### config.mk
export PLATFORM = ihp-sg13g2
export DESIGN_NAME = backdoor_rsp
export DESIGN_NICKNAME = d
export VERILOG_FILES = /design/src/rtl/backdoor_rsp.sv
export SDC_FILE = /design/constraint.sdc
export NUM_CORES = 1
export LEC_CHECK = 0
export BUFFER_PORTS_ARGS = -buffer_cell sg13g2_buf_2
export CAP_MARGIN = 10
export CORE_MARGIN = 25
export CORE_UTILIZATION = 30
export CTS_BUF_LIST = sg13g2_buf_8 sg13g2_buf_16
export CTS_CLUSTER_SIZE = 7
export DETAILED_ROUTE_END_ITERATION = 10
export PLACE_DENSITY = 0.47
export SLEW_MARGIN = 20
export SYNTH_ARGS = -nofsm -noshare
export SYNTH_HDL_FRONTEND = slang
export SYNTH_SLANG_ARGS = --single-unit
### constraint.sdc
create_clock -name clk -period 2 [get_ports clk]
set_input_delay 0.4 -clock clk [delete_from_list [all_inputs] [get_ports clk]]
set_output_delay 0.4 -clock clk [all_outputs]
set_load 0.005 [all_outputs]
### src/rtl/backdoor_rsp.sv
// backdoor_rsp: bank of NUM_REGS registers with a backdoor request/response port.
// A request is captured in IDLE, executed in a single EXEC cycle and answered in
// RESP, which holds the response until bd_rsp_ready. Hardware strobes (hw_we)
// update the registers in parallel; a backdoor write in the same cycle wins.
// Optional feature macro: BACKDOOR_RSP_FORCE_EN enables per-register force flags
// (FORCE/RELEASE opcodes). When undefined, FORCE/RELEASE answer with err=1.
module backdoor_rsp #(
    parameter int unsigned NUM_REGS = 8,
    parameter int unsigned DATA_W   = 32,
    parameter int unsigned ADDR_W   = 4
) (
    input  logic                       clk,
    input  logic                       rst_n,
    input  logic                       bd_req_valid,
    output logic                       bd_req_ready,
    input  logic [1:0]                 bd_req_op,
    input  logic [ADDR_W-1:0]          bd_req_addr,
    input  logic [DATA_W-1:0]          bd_req_wdata,
    output logic                       bd_rsp_valid,
    input  logic                       bd_rsp_ready,
    output logic [DATA_W-1:0]          bd_rsp_rdata,
    output logic                       bd_rsp_err,
    input  logic [NUM_REGS-1:0]        hw_we,
    input  logic [NUM_REGS*DATA_W-1:0] hw_wdata,
    output logic [NUM_REGS*DATA_W-1:0] reg_q,
    output logic [NUM_REGS-1:0]        forced
);

    localparam logic [1:0] OP_READ    = 2'd0;
    localparam logic [1:0] OP_WRITE   = 2'd1;
    localparam logic [1:0] OP_FORCE   = 2'd2;
    localparam logic [1:0] OP_RELEASE = 2'd3;

    // One extra bit so NUM_REGS == 2**ADDR_W is representable.
    localparam logic [ADDR_W:0] NUM_REGS_W = (ADDR_W + 1)'(NUM_REGS);

    typedef enum logic [1:0] {StIdle, StExec, StResp} state_e;

    state_e              r_state;
    state_e              w_state_next;

    logic                w_accept;
    logic                w_rsp_done;
    logic                w_exec;

    logic [1:0]          r_op;
    logic [ADDR_W-1:0]   r_addr;
    logic [DATA_W-1:0]   r_wdata;

    logic [DATA_W-1:0]   r_regs      [NUM_REGS];
    logic [DATA_W-1:0]   w_regs_next [NUM_REGS];

    logic [DATA_W-1:0]   r_rsp_rdata;
    logic                r_rsp_err;

    logic                w_addr_ok;
    logic [NUM_REGS-1:0] w_sel;
    logic [DATA_W-1:0]   w_rd_mux;
    logic                w_is_read;
    logic                w_is_write;
    logic                w_is_force;
    logic                w_is_release;
    logic                w_op_err;
    logic                w_req_err;
    logic [NUM_REGS-1:0] w_bd_load;
    logic [NUM_REGS-1:0] w_hw_ok;

    // FSM state register
    always_ff @(posedge clk) begin
        if (!rst_n) begin
            r_state <= StIdle;
        end else begin
            r_state <= w_state_next;
        end
    end

    // FSM next-state logic
    always_comb begin
        w_state_next = r_state;
        unique case (r_state)
            StIdle:  if (w_accept) w_state_next = StExec;
            StExec:  w_state_next = StResp;
            StResp:  if (w_rsp_done) w_state_next = StIdle;
            default: w_state_next = StIdle;
        endcase
    end

    // FSM outputs and handshake qualifiers
    always_comb begin
        bd_req_ready = 1'b0;
        bd_rsp_valid = 1'b0;
        w_exec       = 1'b0;
        unique case (r_state)
            StIdle:  bd_req_ready = rst_n;
            StExec:  w_exec       = 1'b1;
            StResp:  bd_rsp_valid = 1'b1;
            default: ;
        endcase
        w_accept   = bd_req_valid & bd_req_ready;
        w_rsp_done = bd_rsp_valid & bd_rsp_ready;
    end

    // Request holding registers, loaded on the request handshake
    always_ff @(posedge clk) begin
        if (!rst_n) begin
            r_op    <= OP_READ;
            r_addr  <= '0;
            r_wdata <= '0;
        end else if (w_accept) begin
            r_op    <= bd_req_op;
            r_addr  <= bd_req_addr;
            r_wdata <= bd_req_wdata;
        end
    end

    // Address decode and read mux over the held address
    always_comb begin
        w_addr_ok = ({1'b0, r_addr} < NUM_REGS_W);
        w_rd_mux  = '0;
        for (int i = 0; i < NUM_REGS; i++) begin
            w_sel[i] = (r_addr == ADDR_W'(i));
            if (w_sel[i]) begin
                w_rd_mux = r_regs[i];
            end
        end
    end

    // Opcode decode, error detection and backdoor load strobes
    always_comb begin
        w_is_read    = (r_op == OP_READ);
        w_is_write   = (r_op == OP_WRITE);
        w_is_force   = (r_op == OP_FORCE);
        w_is_release = (r_op == OP_RELEASE);
`ifdef BACKDOOR_RSP_FORCE_EN
        w_op_err     = 1'b0;
`else
        w_op_err     = w_is_force | w_is_release;
`endif
        w_req_err    = ~w_addr_ok | w_op_err;
        for (int i = 0; i < NUM_REGS; i++) begin
            w_bd_load[i] = w_exec & w_sel[i] & ~w_req_err & (w_is_write | w_is_force);
        end
    end

    // Response registers, computed at the end of EXEC and held through RESP
    always_ff @(posedge clk) begin
        if (!rst_n) begin
            r_rsp_rdata <= '0;
            r_rsp_err   <= 1'b0;
        end else if (w_exec) begin
            r_rsp_rdata <= (w_is_read && !w_req_err) ? w_rd_mux : '0;
            r_rsp_err   <= w_req_err;
        end
    end

    assign bd_rsp_rdata = r_rsp_rdata;
    assign bd_rsp_err   = r_rsp_err;

`ifdef BACKDOOR_RSP_FORCE_EN
    logic [NUM_REGS-1:0] r_forced;
    logic [NUM_REGS-1:0] w_forced_next;

    // Force flag next state: FORCE sets, RELEASE clears the addressed flag
    always_comb begin
        w_forced_next = r_forced;
        for (int i = 0; i < NUM_REGS; i++) begin
            if (w_exec && w_sel[i] && !w_req_err) begin
                if (w_is_force) begin
                    w_forced_next[i] = 1'b1;
                end else if (w_is_release) begin
                    w_forced_next[i] = 1'b0;
                end
            end
        end
    end

    // Force flag storage
    always_ff @(posedge clk) begin
        if (!rst_n) begin
            r_forced <= '0;
        end else begin
            r_forced <= w_forced_next;
        end
    end

    // The current flag gates hw_we, so a RELEASE only lets hw updates in next cycle
    assign w_hw_ok = hw_we & ~r_forced;
    assign forced  = r_forced;
`else
    assign w_hw_ok = hw_we;
    assign forced  = '0;
`endif

    // Register next state: backdoor load has priority over the hardware strobe
    always_comb begin
        for (int i = 0; i < NUM_REGS; i++) begin
            w_regs_next[i] = r_regs[i];
            if (w_bd_load[i]) begin
                w_regs_next[i] = r_wdata;
            end else if (w_hw_ok[i]) begin
                w_regs_next[i] = hw_wdata[i*DATA_W +: DATA_W];
            end
        end
    end

    // Register storage
    always_ff @(posedge clk) begin
        if (!rst_n) begin
            for (int i = 0; i < NUM_REGS; i++) begin
                r_regs[i] <= '0;
            end
        end else begin
            for (int i = 0; i < NUM_REGS; i++) begin
                r_regs[i] <= w_regs_next[i];
            end
        end
    end

    for (genvar g = 0; g < NUM_REGS; g++) begin : g_pack
        assign reg_q[g*DATA_W +: DATA_W] = r_regs[g];
    end

endmodule
==> results of run 1 <==
worst min-delay path: stages (launching register included):
cell,delay (ns)
dfrbpq_1,0.18
nand2_1,0.04
o21ai_1,0.04
flip-flops by register name (all words and copies together), names as in the netlist:
signal        cells
r_regs          256
bd_rsp_rdata     32
r_wdata          32
r_addr            4
r_op              2
r_state           2
bd_rsp_err        1
power breakdown:
group	internal (µW)	switching [µW]	total, µW
Combinational	860	1010	1870
Clock	4140	2210	6360
Sequential	9330	286	9610
Total	14300	3510	17800
synthesized netlist by cell type (3+ instances only):
cell,count,share of area
a21o_1,7,0.0025
a21oi_1,63,0.016
a221oi_1,7,0.0029
a22oi_1,82,0.025
and2_1,18,0.0046
and3_1,5,0.0018
buf_1,129,0.026
buf_2,51,0.013
buf_4,27,0.011
buf_8,41,0.027
dfrbpq_1,329,0.45
inv_1,9,0.0014
inv_2,3,0.00061
mux2_1,288,0.15
mux4_1,4,0.0043
nand2_1,78,0.016
nand2b_1,44,0.011
nand3_1,7,0.0018
nand4_1,3,0.00092
nor2_1,313,0.064
nor2_2,3,0.00092
nor2b_1,52,0.013
nor2b_2,26,0.0093
nor3_1,423,0.11
nor3_2,38,0.018
nor4_1,5,0.0015
o21ai_1,53,0.014
or2_1,4,0.0010
final timing paths:
| kind | slack, ns | from | endpoint |
|---|---|---|---|
| hold / removal | 0.28 | bd_rsp_rdata[25] | bd_rsp_rdata[25] |
| setup reg to reg | 0.20 | r_addr[3] | r_regs[0][128] |
| setup / recovery | 0.20 | r_addr[3] | r_regs[0][128] |
| hold reg to reg | 0.28 | bd_rsp_rdata[25] | bd_rsp_rdata[25] |
area by class of cell:
| type | instances | area [µm²] | share of cell area |
|---|---|---|---|
| multi-input cells | 1524 | 16470 | 0.3592 |
| flip-flops and latches | 329 | 16120 | 0.3514 |
| repair buffers | 932 | 8167 | 0.1781 |
| clock buffers | 57 | 2586 | 0.05638 |
| tie cells | 337 | 2446 | 0.05333 |
| inverters | 12 | 70.76 | 0.001543 |
cell families after synthesis:
| logic type | count (synthesis) |
|---|---|
| and+or+nand+nor | 1020 |
| DFF | 329 |
| muxes | 292 |
| buffers and inverters | 260 |
| AOI/OAI and AO/OA | 212 |
| other | 2 |
per-layer routing:
layer   vias to the layer above  part of all wire
Metal5                        -           0.00043
Metal4                        4             0.023
Metal3                      394              0.47
Metal2                     9117              0.51
Metal1                     9439                 -
timing repair:
item,in CTS,in global routing
setup buffers,0,0
resized for setup,0,2
setup endpoints to repair,0,7
placed cells by master, fill, tap and decap left out, types with 7 or more instances in the layout:
cell        n
and2_1     18
a22oi_1    82
a21oi_1    63
nand2b_1   44
nor2b_2    26
nor2b_1    52
nand2_1    77
buf_1     279
tiehi     329
tielo       8
dfrbpq_1  329
a21o_1      7
o21ai_1    53
inv_1       9
nand3_1     7
nor3_2     38
nor3_1    423
mux2_1    288
buf_16     58
nor2_1    313
buf_2     637
buf_8      11
a221oi_1    7
metrics by stage:
step / cells / util / worst slack (ns)
after CTS: 3191 / 0.3927 / 0.1420
final: 3191 / 0.3928 / 0.1953
after global routing: 3191 / 0.3928 / 0.01250
after global placement: 3134 / 0.3706 / 0.08283
after detailed placement: 3134 / 0.3706 / 0.04708
after floorplan: 2450 / - / 0.7906
==> flow_summary_export.csv, run 1 <==
group,metric,value,unit
global_routing,first_global_vias,19800,
final_layout,fill_cells,7609,
drt,vias,18950,
worst_setup_path,cp-start-kind,"flip-flop",
drt,ant_nets,0,
logic_synthesis,synth_comb_area_leader,"simple AND/OR/NAND/NOR gates",
logic_synthesis,synth_compound_area_frac,0.06019,
floorplanning,num_io_pins,605,
logic_synthesis,synth_seq_area_share,0.4549,
logic_synthesis,synth_flop_cell,"dfrbpq_1",
worst_setup_path,slowest_stage,"buf_1",
power,ir_drop,15.24,mV
global_routing,grt_usage,0.1190,
clocking,ctsHoldBuffers,0,
floorplanning,fp.dieW,393.7,µm
drt,routed_wl,146700,µm
floorplanning,rows,90,
drt,drt_iter0_drc,1070,
global_routing,use_metal3,0.2033,
global_routing,antenna_found_initial,1,
drt,wl_per_cell,45.98,µm
sta,post-route-min-period,1.805,ns
global_routing,gr-total-overflow,0,
sta,rsz0062_at_grt,"false",
min_path,holdPathStages,2,
final_layout,layout.nets,3498,
outcome,status,"completed",
logic_synthesis,synth_xor_area_frac,0,
worst_setup_path,slowest_delay,0.30,ns
min_path,hold_path_class,"flip-flop to flip-flop",
worst_setup_path,reg2regPathDepth,8,
clocking,clk_path_buf_depth,3,
sta,max_freq,554.1,MHz
logic_synthesis,netlist_area,35430,µm²
drt,routedLengthmetal2,74200,µm
clocking,clkTransAtPathRegs,0.03,ns
worst_setup_path,cp_cell_sequence,"nor2_2 > nand4_1 > buf_2 > nor3_2 > buf_1 > buf_1 > nor2b_1 > nor3_2",
place,numPortBuffers,596,
clocking,ctsHtreeMaxLevel,3,
floorplanning,coreArea,116800,µm²
final_layout,area_growth,29.43,%
global_routing,grt-busiest-layer,"Metal2",
clocking,cts_tree,"done",
floorplanning,taps,0,
place,place.gp.congestion,0.6136,
logic_synthesis,synthDistinctLibCells,31,
worst_setup_path,crit_path_end_kind,"flip-flop",
sta,drv_fanout,0,
worst_setup_path,critPathMaxFanout,8,
sta,whs,0.2841,ns
logic_synthesis,postSynthAreaPerCell,16.75,µm²
power,p_per_area,389.1,nW/µm²
drt,post-route-drc-count,0,
global_routing,gr-usage-metal4,0.001382,
drt,firstDrtPassIters,6,
logic_synthesis,synthMuxAreaShare,0.1518,
clocking,root_buffer,"buf_16",
sta,max_slew_margin,0.7084,
clocking,clock_sinks,329,
drt,dr_wl_metal3,69150,µm
sta,tightestPinTransition,0.7312,ns
power,p_leak,4.636,µW
sta,final-setup-viol-count,0,
floorplanning,dieArea,155000,µm²
drt,routed_via_density,5.940,
worst_setup_path,crit_arrival,1.96,ns
flow_run,maxCapViolations,0,
final_layout,num_antenna_cells,0,
floorplanning,die_y,393.7,µm
clocking,clock_latency,0.29,ns
sta,hold_violations,0,
place,hpwl,124200,µm
sta,drv_slew,0,
worst_setup_path,crit_type,"flip-flop to flip-flop",
global_routing,grt_use_metal2,0.2781,
floorplanning,start_util,0.3035,
clocking,cts_buffers,56,
logic_synthesis,synth.yosys.warnings,1,
worst_setup_path,path_depth,8,
sta,fin_setup_tns,0,ns
logic_synthesis,synth-simple-area-share,0.2528,
sta,finClkSkew,0.007349,ns
logic_synthesis,netlist_instances,2115,
final_layout,postLayoutCellArea,45860,µm²
worst_setup_path,cp.required,2.16,ns
logic_synthesis,yosys_register_bits,329,
power,total_power,17850,µW
place,dpl_cell_area,43270,µm²
global_routing,grt_max_degree,9,
sta,finalCritPeriodShare,0.9024,
worst_setup_path,cp_top_family,"simple AND/OR/NAND/NOR gates",
final_layout,drive_above_1_share,0.2448,
global_routing,grt_first_pass_wirelength,194600,µm
drt,wl_metal4,3315,µm
worst_setup_path,crit_buf_inv,3,
(Power assumes the default switching activity.)
==> inputs of run 2 (changes only) <==
- CAP_MARGIN: 10 -> not set
- RECOVER_POWER: not set -> 100
==> run 2 against run 1 <==
Effect of this change:
- the flow now finishes with violations (max-fanout violations)
- hold slack worse by 0.0010 ns
- sequential power barely moved
- utilization shrank 0.62 points
- global-route usage stayed put
- power is 0.46% lower
- sequential share of layout area grew 0.57 points
- worst setup slack got worse by 0.040 ns
==> flow_summary_export.csv, run 2 (synthesis gave the netlist of run 1 again) <==
group,metric,value,unit
final_layout,layout_common_cells,"588 x buf_1, 428 x nor3_1, 333 x buf_2",
worst_setup_path,crit_top_cell,"buf_1",
drt,post-route-drc-count,0,
global_routing,antenna_found_initial,1,
final_layout,area_growth,27.38,%
final_layout,register_area,16120,µm²
worst_setup_path,cp-start-kind,"flip-flop",
power,switchingPower,3501,µW
floorplanning,fp.dieW,393.7,µm
sta,rsz0062_at_grt,"false",
floorplanning,dieArea,155000,µm²
worst_setup_path,cp_top_family,"buffers and inverters",
worst_setup_path,crit_path_end_kind,"flip-flop",
floorplanning,num_io_pins,605,
sta,max_freq,542.1,MHz
clocking,root_buffer,"buf_16",
place,place.gp.congestion,0.6136,
global_routing,grt_max_degree,9,
power,p_leak,4.638,µW
sta,finalCritPeriodShare,0.9223,
final_layout,largest_reg_flops,256,
global_routing,use_metal3,0.2033,
global_routing,grt-busiest-layer,"Metal2",
worst_setup_path,crit_type,"flip-flop to flip-flop",
clocking,cts_buffers,56,
drt,routed_wl,146400,µm
worst_setup_path,reg2reg_slack,0.16,ns
drt,drt_iter0_drc,1118,
min_path,hold_path_class,"flip-flop to flip-flop",
final_layout,mostFrequentLayoutCell,"buf_1",
clocking,ctsHtreeMaxLevel,3,
clocking,clock_sinks,329,
power,ir_drop,15.59,mV
drt,dr_wl_metal3,69180,µm
place,dpl_cell_area,43270,µm²
drt,wl_per_cell,45.83,µm
sta,worst_slack,0.1555,ns
sta,post-route-min-period,1.845,ns
floorplanning,die_y,393.7,µm
sta,hold_violations,0,
clocking,cts_tree,"done",
drt,vias,18970,
global_routing,grt_usage,0.1190,
floorplanning,start_util,0.3035,
sta,drv_slew,0,
sta,tightestPinTransition,0.7272,ns
place,place_inst,3134,
power,p_int,14260,µW
clocking,postCtsSetupRepairBufs,0,
sta,final-setup-viol-count,0,
clocking,clk_path_buf_depth,3,
outcome,status,"finished, violations left",
power,pwr-share-seq,0.541,
worst_setup_path,crit_buf_inv,4,
global_routing,gr-usage-metal4,0.001382,
drt,wl_metal4,3515,µm
worst_setup_path,slowest_stage,"dfrbpq_1",
floorplanning,coreArea,116800,µm²
floorplanning,taps,0,
drt,routedLengthmetal2,73630,µm
final_layout,final_core_util,0.3866,
power,clkPwrFrac,0.358,
worst_setup_path,slowest_delay,0.27,ns
power,p_per_area,393.6,nW/µm²
global_routing,grt_first_pass_wirelength,194600,µm
power,swShare,0.1971,
outcome,violations,"max-fanout violations",
place,hpwl,124200,µm
sta,finClkSkew,0.006942,ns
final_layout,fill_cells,7735,
clocking,clock_latency,0.29,ns
clocking,ctsHoldBuffers,0,
worst_setup_path,critPathMaxFanout,8,
min_path,holdPathStages,2,
worst_setup_path,crit_arrival,1.99,ns
worst_setup_path,cp_cell_sequence,"buf_4 > nand2_2 > buf_1 > nor2_1 > buf_1 > buf_1 > nor2_1 > nor3_1",
sta,max_slew_margin,0.7100,
place,dp_slack,0.04708,ns
final_layout,regMostFlops,"r_regs",
worst_setup_path,cp.required,2.15,ns
drt,firstDrtPassIters,5,
power,combinationalPowerShare,0.101,
drt,ant_nets,0,
floorplanning,rows,90,
global_routing,first_global_vias,19800,
final_layout,layout.nets,3498,
global_routing,grt_use_metal2,0.2781,
worst_setup_path,path_depth,8,
final_layout,stdcell_count,3194,
sta,fin_setup_tns,0,ns
clocking,clkTransAtPathRegs,0.02,ns
final_layout,drive_above_1_share,0.1398,
final_layout,multiInputGateArea,16370,µm²
sta,drv_fanout,1,
place,numPortBuffers,596,
worst_setup_path,reg2regPathDepth,8,
final_layout,postLayoutCellArea,45130,µm²
drt,routed_via_density,5.939,
flow_run,maxCapViolations,0,
global_routing,gr-total-overflow,0,
run 2: changes by cell type in the layout (fill, tap and decap cells not counted):
cell,previous run,this run
nor2b_1,52,72
nor3_2,38,33
nor2b_2,26,6
nor3_1,423,428
buf_8,11,6
inv_2,3,2
inv_1,9,10
buf_2,637,333
buf_1,279,588
antennanp,0,3
run 2: power groups by stage:
| stage | Clock (µW) | Combinational [µW] | Sequential [µW] |
|---|---|---|---|
| after floorplan | 0 | 974 | 9510 |
| after global placement | 0 | 1860 | 9670 |
| after detailed placement | 0 | 1860 | 9680 |
| after CTS | 6360 | 1870 | 9610 |
| after global routing | 6610 | 1970 | 9640 |
| final | 6360 | 1800 | 9610 |
run 2: worst min-delay path: stages (launching register included):
cell      delay (ns)
dfrbpq_1        0.17
nand2_1         0.04
o21ai_1         0.04
run 2: what timing repair did:
action                                  CTS  global route
endpoints found under the setup margin    0             7
endpoints found under the hold margin     0             0
gates resized for setup                   0             2
run 2: final cells by class:
cell class | count | area share
multi-input combinational | 1524 | 0.3626
sequential | 329 | 0.3571
timing repair buffer | 932 | 0.1669
clock buffer | 57 | 0.05729
tie | 337 | 0.05419
inverter | 12 | 0.001528
antenna | 3 | 0.0003618
run 2: layer usage:
metal,share of wire,up-vias
Metal4,0.024,4
Metal3,0.47,426
Metal2,0.50,9107
Metal1,-,9431
Metal5,0.00040,-
run 2: stage by stage:
stage,hold WS (ns),power (µW)
6_report,0.2831,17760
5_1_grt,0.2282,18210
4_1_cts,0.2213,17840
3_5_place_dp,0.2791,11540
3_3_place_gp,0.2700,11530
2_1_floorplan,0.2682,10480
run 2: path summary, 6_finish.rpt:
check,from,end
worst max-delay path,r_addr[1],r_regs[0][126]
worst min-delay path,bd_rsp_rdata[25],bd_rsp_rdata[25]
worst max register to register,r_addr[1],r_regs[0][126]
worst min register to register,bd_rsp_rdata[25],bd_rsp_rdata[25]
==> inputs of run 3 (changes only) <==
- CORE_UTILIZATION: 30 -> 35
- PLACE_DENSITY: 0.47 -> not set
==> run 3 against run 2 <==
Effect of this change:
- the run now ends clean
- worst setup slack improved by 0.0060 ns
- non-clock buffer count increased by 4
- sequential cell count unchanged
- first-iteration DRC count increased by 13%
- critical path depth unchanged
- via count increased by 1.5%
- combinational power decreased by 2%
- fmax increased by 0.33%
- design area decreased by 0.16%
- critical endpoint is now bd_rsp_rdata[14]
==> flow_summary_export.csv, run 3 (synthesis gave the netlist of run 1 again) <==
group,metric,value,unit
global_routing,grt_max_degree,9,
place,dpl_cell_area,43210,µm²
floorplanning,rows,83,
final_layout,regMostFlops,"r_regs",
floorplanning,dieArea,135500,µm²
clocking,ctsHtreeMaxLevel,3,
drt,routed_via_density,6.023,
worst_setup_path,crit_arrival,1.98,ns
drt,dr_wl_metal3,64160,µm
worst_setup_path,crit_buf_inv,3,
floorplanning,taps,0,
worst_setup_path,slowest_stage,"buf_1",
sta,final-setup-viol-count,0,
drt,routedLengthmetal2,67110,µm
drt,routed_wl,137000,µm
drt,dr.max_layer_used,"Metal5",
drt,wl_per_cell,42.87,µm
final_layout,fill_cells,6265,
clocking,root_buffer,"buf_16",
sta,tightestPinTransition,0.5910,ns
power,ir_drop,11.26,mV
clocking,clock_latency,0.29,ns
final_layout,num_antenna_cells,0,
worst_setup_path,cp_top_family,"buffers and inverters",
place,place.gp.congestion,0.6272,
sta,max_freq,543.9,MHz
clocking,cts-resized-gates,0,
final_layout,postLayoutCellArea,45060,µm²
floorplanning,num_io_pins,605,
floorplanning,coreArea,99540,µm²
global_routing,antenna_found_initial,0,
clocking,cts_buffers,56,
global_routing,first_global_vias,19520,
drt,drt_iter0_drc,1265,
worst_setup_path,cp-start-kind,"flip-flop",
global_routing,grt_first_pass_wirelength,184300,µm
sta,rsz0062_at_grt,"false",
place,hpwl,115300,µm
sta,finalCritPeriodShare,0.9192,
global_routing,grt_usage,0.1267,
final_layout,area_growth,27.18,%
sta,max_slew_margin,0.7643,
final_layout,mostFrequentLayoutCell,"buf_1",
global_routing,gr-total-overflow,0,
worst_setup_path,cp_cell_sequence,"buf_1 > and2_1 > buf_1 > buf_1 > a22oi_1 > nor2_1 > nor4_1 > o21ai_1",
drt,firstDrtPassIters,5,
drt,wl_metal4,5625,µm
sta,finClkSkew,0.009888,ns
final_layout,layout.nets,3502,
sta,post-route-min-period,1.838,ns
floorplanning,fp.dieW,368.2,µm
sta,hold_violations,0,
final_layout,layout_common_cells,"606 x buf_1, 427 x nor3_1, 329 x dfrbpq_1, 329 x tiehi, 323 x buf_2",
floorplanning,die_y,368.2,µm
worst_setup_path,crit_path_end_kind,"flip-flop",
place,numPortBuffers,596,
sta,drv_fanout,0,
power,p_leak,3.594,µW
clocking,cts_tree,"done",
drt,post-route-drc-count,0,
clocking,clkTransAtPathRegs,0.03,ns
power,p_per_area,391.9,nW/µm²
worst_setup_path,slowest_delay,0.37,ns
sta,fin_setup_tns,0,ns
final_layout,register_area,16120,µm²
floorplanning,start_util,0.3559,
worst_setup_path,critPathMaxFanout,7,
min_path,hold_path_class,"flip-flop to flip-flop",
final_layout,final_core_util,0.4527,
outcome,status,"completed",
final_layout,largest_reg_flops,256,
clocking,clock_sinks,329,
final_layout,drive_above_1_share,0.1352,
clocking,clk_path_buf_depth,3,
flow_run,maxCapViolations,0,
drt,vias,19240,
sta,drv_slew,0,
final_layout,multiInputGateArea,16370,µm²
clocking,ctsHoldBuffers,0,
drt,ant_nets,0,
worst_setup_path,cp.required,2.14,ns
worst_setup_path,crit_type,"flip-flop to flip-flop",
worst_setup_path,crit_top_cell,"buf_1",
clocking,postCtsSetupRepairBufs,0,
## run 3: cell types whose count changed in the layout (fill, tap and decap cells not counted)
cell | before | now
nand2_1 | 77 | 78
buf_1 | 588 | 606
buf_2 | 333 | 323
inv_1 | 10 | 9
nand2_2 | 1 | 0
nor2b_1 | 72 | 73
inv_2 | 2 | 3
nor2b_2 | 6 | 5
nor3_2 | 33 | 34
antennanp | 3 | 0
buf_8 | 6 | 5
nor3_1 | 428 | 427
buf_4 | 4 | 2
buf_16 | 58 | 57
## run 3: worst paths after layout
| path | start | end | slack, ns | cells after the start |
|---|---|---|---|---|
| setup / recovery | r_addr[2] | bd_rsp_rdata[14] | 0.16 | 8 |
| setup reg to reg | r_addr[2] | bd_rsp_rdata[14] | 0.16 | 8 |
| hold / removal | bd_rsp_rdata[26] | bd_rsp_rdata[26] | 0.28 | 2 |
| hold reg to reg | bd_rsp_rdata[26] | bd_rsp_rdata[26] | 0.28 | 2 |
## run 3: worst register-to-register path: cells and delay by family (launching register included)
family	cells	stage delay, ns
AOI/OAI and AO/OA	2	0.25
DFF	1	0.22
and+or+nand+nor	3	0.46
buffers and inverters	3	0.77
## run 3: where the power goes
group	internal, µW	total [µW]	switching, µW
registers	9330	9590	260
logic	782	1760	980
clock network	4140	6310	2170
total	14200	17700	3410
## run 3: metrics by stage
stage / power [µW] / hold WS, ns / setup WS (ns) / std cells
after global routing: 18070 / 0.2404 / 0.05247 / 3195
after CTS: 17690 / 0.2420 / 0.2695 / 3195
after detailed placement: 11460 / 0.2769 / 0.2759 / 3138
after floorplan: 10480 / 0.2682 / 0.7906 / 2450
final: 17660 / 0.2831 / 0.1615 / 3195
after global placement: 11460 / 0.2743 / 0.3154 / 3138
## run 3: area by class of cell
type,count,area share
clock buffers,57,0.05738
inverters,12,0.001570
multi-input cells,1524,0.3632
flip-flops and latches,329,0.3577
tie cells,337,0.05428
repair buffers,936,0.1659
## run 3: layer usage
metal | vias to the layer above | track usage
Metal1 | 9437 | -
Metal2 | 9203 | 0.2956
Metal3 | 598 | 0.2144
Metal4 | 6 | 0.004619
Metal5 | - | 0
